File: src/rtl/ones_frame_accumulator.sv
// Sums the 2-bit per-group counts from the 3-input one-counter over a frame of
// GROUPS valid groups; publishes the frame total with a done pulse and threshold flag.
module ones_frame_accumulator #(
  parameter int GROUPS = 8,
  parameter int SW     = 5,
  parameter int THRESH = 12
) (
  input  logic          clk,
  input  logic          rst,
  input  logic          start,
  input  logic          abort,
  input  logic          v,
  input  logic          y1,
  input  logic          y0,
  output logic          busy,
  output logic          done,
  output logic [SW-1:0] sum,
  output logic          over
);

  localparam logic [1:0]  IDLE     = 2'd0;
  localparam logic [1:0]  ACC      = 2'd1;
  localparam logic [1:0]  DONE     = 2'd2;
  localparam logic [7:0]  LAST     = 8'(GROUPS - 1);
  localparam logic [31:0] THRESH_U = 32'(THRESH);

  logic [1:0]    state_q, state_d;
  logic [SW-1:0] acc_q, acc_d;
  logic [SW-1:0] sum_q, sum_d;
  logic [7:0]    cnt_q, cnt_d;
  logic          over_q, over_d;
  logic [SW-1:0] total;

  assign total = acc_q + SW'({y1, y0});

  always_comb begin
    state_d = state_q;
    acc_d   = acc_q;
    cnt_d   = cnt_q;
    sum_d   = sum_q;
    over_d  = over_q;
    // abort outranks start and v; the published result is left untouched
    if (abort) begin
      state_d = IDLE;
      acc_d   = '0;
      cnt_d   = '0;
    end else begin
      case (state_q)
        IDLE: begin
          if (start) begin
            state_d = ACC;
            acc_d   = '0;
            cnt_d   = '0;
          end
        end
        ACC: begin
          if (v) begin
            acc_d = total;
            cnt_d = cnt_q + 8'd1;
            if (cnt_q == LAST) begin
              sum_d   = total;
              over_d  = 32'(total) > THRESH_U;
              state_d = DONE;
            end
          end
        end
        DONE: begin
          acc_d   = '0;
          cnt_d   = '0;
          state_d = start ? ACC : IDLE;
        end
        default: state_d = IDLE;
      endcase
    end
  end

  always_ff @(posedge clk) begin
    if (!rst) begin
      state_q <= IDLE;
      acc_q   <= '0;
      cnt_q   <= '0;
      sum_q   <= '0;
      over_q  <= 1'b0;
    end else begin
      state_q <= state_d;
      acc_q   <= acc_d;
      cnt_q   <= cnt_d;
      sum_q   <= sum_d;
      over_q  <= over_d;
    end
  end

  assign busy = (state_q == ACC);
  assign done = (state_q == DONE);
  assign sum  = sum_q;
  assign over = over_q;

endmodule
File: config.mk
export PLATFORM = ihp-sg13g2
export DESIGN_NAME = ones_frame_accumulator
export DESIGN_NICKNAME = d
export VERILOG_FILES = /design/src/rtl/ones_frame_accumulator.sv
export SDC_FILE = /design/constraint.sdc
export NUM_CORES = 1
export LEC_CHECK = 0
export BUFFER_PORTS_ARGS = -buffer_cell sg13g2_buf_2
export CAP_MARGIN = 20
export CORE_UTILIZATION = 40
export DETAILED_ROUTE_END_ITERATION = 6
export PLACE_DENSITY_LB_ADDON = 0.12
export SKIP_CTS_REPAIR_TIMING = 1
export SYNTH_ARGS = -nofsm -noshare
export SYNTH_HDL_FRONTEND = slang
export SYNTH_SLANG_ARGS = --single-unit
File: constraint.sdc
create_clock -name clk -period 1.55 [get_ports clk]
set_clock_uncertainty 0.05 [all_clocks]
set_input_delay 0.31 -clock clk [delete_from_list [all_inputs] [get_ports clk]]
set_output_delay 0.31 -clock clk [all_outputs]
set_load 0.01 [all_outputs]
# --- Word-level counts from Yosys, hierarchy flattened ---
# Index checks and enable logic that the tools add are counted.
op_classes:
  eq_ne: 6
  n_reduce_logical: 6
  muxes: 11
  addsub: 2
  n_bitwise: 2
  magnitude_cmp: 1
ops:
  columns: ["operator", "count"]
  rows:
  - ["case mux 8 bit (3 select lines)", 1]
  - ["two-way mux 8 bit", 2]
  - ["case mux 5 bit (3 select lines)", 1]
  - ["two-way mux 5 bit", 2]
  - ["adder 8 x 1 -> 8 bit (second input constant)", 1]
  - ["equality test 8 x 3 -> 1 bit (second input constant)", 1]
  - ["two-way mux 2 bit", 3]
  - ["case mux 2 bit (3 select lines)", 1]
  - ["AND reduction 3 bit", 2]
  - ["adder 5 x 2 -> 5 bit", 1]
  - ["> comparator 5 x 4 -> 1 bit (second input constant)", 1]
  - ["!= test 2 bit (second input constant)", 2]
  - ["AND reduction 4 bit", 1]
  - ["nonzero test 3 bit", 1]
  - ["equality test 2 x 1 -> 1 bit (second input constant)", 1]
  - ["equality test 2 bit (second input constant)", 1]
  - ["logical NOT 2 bit", 1]
  - ["!= test 2 x 1 -> 1 bit (second input constant)", 1]
  - ["NOT 1 bit", 2]
  - ["OR reduction 2 bit", 1]
  - ["two-way mux 1 bit", 1]
word_totals:
  in_bits: 7
  output_inout_bits: 8
  regBits: 21
  elab_cells: 33

# --- Longest topological paths before layout ---
# Gate-level depths: netlist of the first run.
logic_depth:
  word_depth: 4
  mapped_depth: 7
  depth_no_buf: 5

# --- Least setup slack after synthesis of the first run ---
# Ideal clock, no wire load.
synth_timing:
  path_kind: "input to register"
  start: "input v"
  end: "register cnt_q[5]"
  path_stages: 7
  path_slack_ps: 411
  arrival_ps: 965
  setup_ps: 124
  required_ps: 1376
  n_path_buf: 2
  cell_sequence: "nand3b_1 > buf_2 > o21ai_1 > buf_2 > nand4_1 > xnor2_1 > nor2_1"
synth_via:
  elab_chain_len: 2
synth_lines:
  columns: ["item", "line", "rtl"]
  rows:
  - ["from (decl)", "12", "input logic v,"]
  - ["!= test 2 bit (no source line)", null, null]
  - ["AND reduction 3 bit (no source line)", null, null]
  - ["to (signal assigned)", "87", "cnt_q <= cnt_d;"]
  - ["to (decl)", "30", "logic [7:0] cnt_q, cnt_d;"]
# Every way passes these cells.
# A chain may end at the register's enable or synchronous reset.

# --- Worst setup path in the final report of the first run ---
layout_timing:
  start: "register cnt_q[1]"
  end: "register sum_q[3] (netlist: sum[3])"
layout_via:
  elab_chain_len: 2
layout_lines:
  columns: ["item", "line", "rtl"]
  rows:
  - ["equality test 8 x 3 -> 1 bit", "60", "if (cnt_q == LAST) begin"]
  - ["AND reduction 4 bit (no source line)", null, null]
  - ["to (signal assigned)", "88", "sum_q <= sum_d;"]
  - ["to (decl)", "29", "logic [SW-1:0] sum_q, sum_d;"]
# Every way passes these cells.

==> flow_summary_export.csv, run 1 <==
group,metric,value,unit
worst_setup_path,crit_path_top_delay_cell,"nor3_2",
power,leakagePower,177.8,nW
clock_network,clk_pin_slew,0.04,ns
timing,hold_violations,0,
route,ant_nets,0,
worst_setup_path,worstReg2RegStart,"cnt_q[1]",
finish,drive_gt1_share,12.78,%
timing,max_clock_freq,0.7949,GHz
route,wl_metal2,2.110,mm
worst_setup_path,crit_path_end_kind,"flip-flop",
synth,synth_cells,139,
timing,period_minus_slack,1.258,ns
finish,syn2layout_area_growth,15.02,%
worst_setup_path,reg2regPathDepth,5,
synth,yosysWarnings,1,
clock_network,cts_htree_levels,2,
grt,grt_antenna_before_repair,0,
synth,ys_ff_latch,21,
worst_setup_path,max_stage_delay,0.25,ns
power,power_density,411.7,nW/µm²
synth,ys_seq_area_share,47.33,%
flow_run,drv_cap,0,
timing,fanout_violations,0,
grt,grt_overflow,0,
route,wl_metal3,1.340,mm
placed_design,io_buffers,14,
synth,synth_area_per_cell,15.64,µm²
route,first_pass_iters,4,
timing,rsz0062_at_grt,"no",
floorplanning,well_tap_count,0,
grt,grt_pass1_wl,6.033,mm
floorplanning,die_y,108.7,µm
synth,synthesis.area,2174,µm²
route,drc,0,
hold_path,min_from,"sum[1]",
grt,grt_max_degree,9,
worst_setup_path,path_class,"reg2reg",
synth,synth.distinct_cells,27,
floorplanning,start_util,41.21,%
worst_setup_path,cp_top_family,"simple AND/OR/NAND/NOR gates",
finish,final_nets,186,
timing,setup_tns,0,ns
timing,relSlewSlack,85.90,%
outcome,outcome,"finished, final reports clean",
clock_network,worstSkewPairLatency,0.19,ns
clock_network,root_buffer,"buf_4",
clock_network,cts_buffers,5,
power,ir_drop,2.752,mV
hold_path,whs_path_depth,2,
clock_network,cts_buffer_depth,2,
placed_design,hpwl,2.732,mm
timing,slew_viol_final,0,
clock_network,clock-sinks,21,
route,vias_per_cell,5.594,
grt,first_global_vias,1050,
route,vias,1007,
timing,worst_slew_pin_slew,0.3535,ns
floorplanning,fp.coreArea,5274,µm²
route,routedWlPerCell,19.37,µm
floorplanning,fp-row-count,19,
worst_setup_path,critical_path.max_fanout,7,
route,drt-initial-drc-count,69,
hold_path,min_path_type,"reg2reg",
worst_setup_path,cp_data_required_time,1.55,ns
route,wl,3.487,mm
finish,fillCellCount,331,
timing,period_share,81.16,%
hold_path,whs_endpoint,"sum[1]",
worst_setup_path,reg2reg_setup_slack,0.29,ns
worst_setup_path,crit_chain,"and3_1 -> nand4_1 -> nor3_2 -> nor2_1 -> nor3_1",
worst_setup_path,r2r-end,"sum[3]",
floorplanning,num_io_pins,15,
worst_setup_path,cp-start-kind,"flip-flop",
worst_setup_path,arrival,1.26,ns
clock_network,tritoncts,"done",
route,routed-wl-metal4,37,µm
timing,final-setup-viol-count,0,
placed_design,routabilityCongestion,0.4604,
floorplanning,die_w,108.7,µm
floorplanning,die-area,11820,µm²
timing,holdWs,0.2511,ns
grt,grt_usage,4.500,%
worst_setup_path,cp_num_buf_inv,0,
finish,diodes,0,
[per-stage QoR]
stage	setup slack [ns]	std cells	power, mW	cell area [µm²]	util, %
after floorplan	0.4109	159	0.7727	2319	-
after global placement	0.2980	172	0.7868	2411	45.72
after detailed placement	0.2612	172	0.7879	2411	45.72
after CTS	0.2902	180	1.039	2500	47.40
after global routing	0.1533	180	1.069	2500	47.40
final	0.2920	180	1.029	2500	47.40
[layout make-up]
| cell class | instances | area, µm² | share of cell area [%] |
|---|---|---|---|
| inverters | 9 | 48.99 | 1.959 |
| clock inverters | 3 | 16.33 | 0.6531 |
| flip-flops and latches | 21 | 1029 | 41.15 |
| clock buffers | 5 | 72.58 | 2.903 |
| multi-input cells | 101 | 1011 | 40.42 |
| repair buffers | 20 | 170.6 | 6.822 |
| tie cells | 21 | 152.4 | 6.096 |
[layout by cell type (no fill, tap or decap), drive strengths merged]
cell type   n
nor2       20
tiehi      21
o21ai       9
nand3       4
nand2       5
xnor2       5
or3         2
and3        3
nor4        2
dfrbpq     21
xor2        6
nand3b      1
nand2b      4
buf        25
nor3       10
inv        12
and4        1
nor2b       3
nand4       4
a21oi      12
a21o        1
and2        4
a22oi       5
[cells by family after synthesis]
logic type             Yosys count  share of synthesized area, %
flip-flops                      21                         47.33
AO/OA/AOI/OAI                   27                         11.85
AND/OR/NAND/NOR                 63                         27.30
XOR/XNOR                        11                         7.346
buffers and inverters           16                         5.844
other                            1                        0.3339
[worst max-delay path by stage]
stage | start | cells after the start | slack, ns | endpoint
2_1_floorplan | v | 7 | 0.41 | cnt_q[5]
3_3_place_gp | start | 6 | 0.30 | cnt_q[6]
3_5_place_dp | start | 7 | 0.26 | acc_q[3]
4_1_cts | cnt_q[1] | 5 | 0.29 | sum[3]
5_1_grt | cnt_q[0] | 5 | 0.15 | sum[3]
6_report | cnt_q[1] | 5 | 0.29 | sum[3]
[cells in the mapped netlist (all sizes together)]
library cell  count  area (µm²)
and2              4       36.29
xor2              6       87.09
a22oi             5       54.24
dfrbpq           21        1029
tiehi             1       7.258
or3               2       25.40
nor3             10       119.8
buf               7       78.02
nand3             4       36.29
o21ai             9       81.65
nand4             4       43.55
nand2             5       36.29
and4              1       14.52
nor2b             3       27.22
xnor2             5       72.58
nand2b            4       36.29
nand3b            1       12.70
a21o              1       12.70
and3              3       38.10
nor4              2       21.77
a21oi            12       108.9
inv               9       48.99
nor2             20       145.2
[power by group]
group          total, mW  switching, mW  internal [mW]
sequential         0.735        0.00141          0.733
combinational     0.0442         0.0301         0.0141
clock              0.250          0.126          0.125
[tightest hold or removal path: cells and delay by family, from the launching register on]
kind | cells | cell delay, ns
compound gates | 1 | 0.05
flops | 1 | 0.19
simple gates | 1 | 0.04
[flip-flops by register name, indices dropped and copies added, names as in the netlist]
| name | flops |
|---|---|
| cnt_q | 8 |
| state_q | 2 |
| sum | 5 |
| acc_q | 5 |
| over | 1 |
[routing by layer]
layer	share of wire (%)	GRT usage, %	up-vias
Metal5	0	0	-
Metal4	1.1	0	0
Metal3	38	6.235	16
Metal2	61	12.65	440
Metal1	-	-	551
Note: power is estimated with default switching activity, not from simulation.
==> inputs of run 2 (changes only) <==
==> constraint.sdc (replaced) <==
create_clock -name clk -period 1.15 [get_ports clk]
set_clock_uncertainty 0.05 [all_clocks]
set_input_delay 0.23 -clock clk [delete_from_list [all_inputs] [get_ports clk]]
set_output_delay 0.23 -clock clk [all_outputs]
set_load 0.01 [all_outputs]
==> run 2 against run 1 <==
  * Design area rose by 5.1%
  * Combinational power rose by 50%
  * Utilization rose by 2.4 points
  * Via count rose by 0.79%
  * Sequential share of layout area fell by 1.8 points
==> flow_summary_export.csv, run 2 (synthesis results as in run 1) <==
group,metric,value,unit
floorplanning,die_w,108.7,µm
finish,largest_reg_flops,8,
grt,grt_max_degree,8,
worst_setup_path,critical_path.max_fanout,6,
placed_design,place_area,2464,µm²
floorplanning,die-area,11820,µm²
finish,final_cell_mix,"21 x tiehi, 20 x nor2_1, 18 x dfrbpq_1",
worst_setup_path,crit_path_end_kind,"flip-flop",
placed_design,io_buffers,14,
finish,final_area,2627,µm²
finish,final_nets,196,
clock_network,cts_htree_levels,2,
floorplanning,die_y,108.7,µm
clock_network,cts_buffer_depth,2,
grt,grt_antenna_before_repair,0,
timing,max_clock_freq,0.8971,GHz
grt,grt_pass1_wl,6.062,mm
finish,max_flop_register,"cnt_q",
power,leakagePower,173.0,nW
timing,holdWs,0.1745,ns
timing,worst_slew_pin_slew,0.2053,ns
placed_design,dpl_worst_slack,-0.04303,ns
flow_run,drv_cap,0,
timing,period_share,96.93,%
power,power_density,530.5,nW/µm²
route,drt-initial-drc-count,95,
timing,slew_viol_final,0,
hold_path,min_path_type,"in2reg",
finish,syn2layout_area_growth,20.87,%
clock_network,tritoncts,"done",
finish,layout.cells.non_filler,190,
timing,rsz0062_at_grt,"yes",
finish,diodes,0,
finish,final_common_cell,"tiehi",
timing,period_minus_slack,1.115,ns
outcome,outcome,"finished, final reports clean",
placed_design,routabilityCongestion,0.4592,
route,wl,3.561,mm
placed_design,hpwl,2.845,mm
timing,final-setup-viol-count,0,
clock_network,root_buffer,"buf_4",
grt,grt_overflow,0,
placed_design,place_inst,177,
timing,relSlewSlack,91.81,%
timing,layout_setup_ws,0.03534,ns
worst_setup_path,arrival,1.14,ns
route,routedWlPerCell,18.74,µm
worst_setup_path,path_class,"reg2reg",
clock_network,clk_pin_slew,0.05,ns
worst_setup_path,cp-start-kind,"flip-flop",
grt,grt_usage,4.543,%
clock_network,clock-sinks,21,
worst_setup_path,reg2regPathDepth,6,
worst_setup_path,max_stage_delay,0.24,ns
finish,multi_input_area,1023,µm²
finish,fillCellCount,331,
route,first_pass_iters,4,
clock_network,worstSkewPairLatency,0.19,ns
hold_path,whs_path_depth,3,
worst_setup_path,crit_chain,"and3_1 -> nand4_1 -> buf_2 -> or3_2 -> nor3_2 -> nor3_1",
worst_setup_path,cp_top_family,"simple AND/OR/NAND/NOR gates",
floorplanning,fp-row-count,19,
route,vias_per_cell,5.342,
worst_setup_path,crit_path_top_delay_cell,"or3_2",
route,drc,0,
route,vias,1015,
floorplanning,start_util,41.21,%
worst_setup_path,cp_data_required_time,1.18,ns
floorplanning,well_tap_count,0,
route,ant_nets,0,
timing,fanout_violations,0,
grt,first_global_vias,1025,
worst_setup_path,cp_num_buf_inv,1,
timing,setup_tns,0,ns
clock_network,cts_buffers,5,
finish,fin_util,49.81,%
power,p_total,1.394,mW
finish,drive_gt1_share,16.84,%
floorplanning,num_io_pins,15,
timing,hold_violations,0,
floorplanning,fp.coreArea,5274,µm²
power,ir_drop,5.949,mV
worst_setup_path,crit_cells,6,
finish,layout.area.seq,1034,µm²
-- run 2: changes by cell type in the layout (fill, tap and decap cells not counted) --
cell / previous run / this run
dfrbpq_2: 0 / 3
dfrbpq_1: 21 / 18
buf_8: 0 / 2
or3_1: 2 / 1
buf_1: 6 / 12
or3_2: 0 / 1
nor4_2: 0 / 1
nor4_1: 2 / 1
buf_2: 14 / 16
-- run 2: worst paths after layout --
check / from / to / slack, ns
setup reg to reg: cnt_q[2] / sum[3] / 0.04
setup / recovery: cnt_q[2] / sum[3] / 0.04
hold reg to reg: sum[3] / sum[3] / 0.27
hold / removal: rst / sum[4] / 0.17
-- run 2: power by group --
part / internal [mW] / switching (mW) / total [mW]
sequential: 0.989 / 0.00202 / 0.991
combinational: 0.0244 / 0.0420 / 0.0664
clock: 0.168 / 0.168 / 0.336
total: 1.18 / 0.212 / 1.39
-- run 2: final cells by class --
class,count,area share [%]
clock buffers,5,2.762
clock inverters,3,0.6215
inverters,9,1.865
repair buffers,30,10.64
flip-flops and latches,21,39.36
tie cells,21,5.801
multi-input cells,101,38.95
-- run 2: tightest hold or removal path, cell delays in order --
cell     delay (ns)
buf_2          0.08
o21ai_1        0.04
nor2_1         0.03
-- run 2: per-layer routing --
metal	routed length (µm)	part of all wire (%)	GRT usage, %	up-vias
Metal1	-	-	-	570
Metal2	2098	59	12.89	423
Metal3	1356	38	6.086	22
Metal4	107	3.0	0.1617	0
Metal5	0	0	0	-
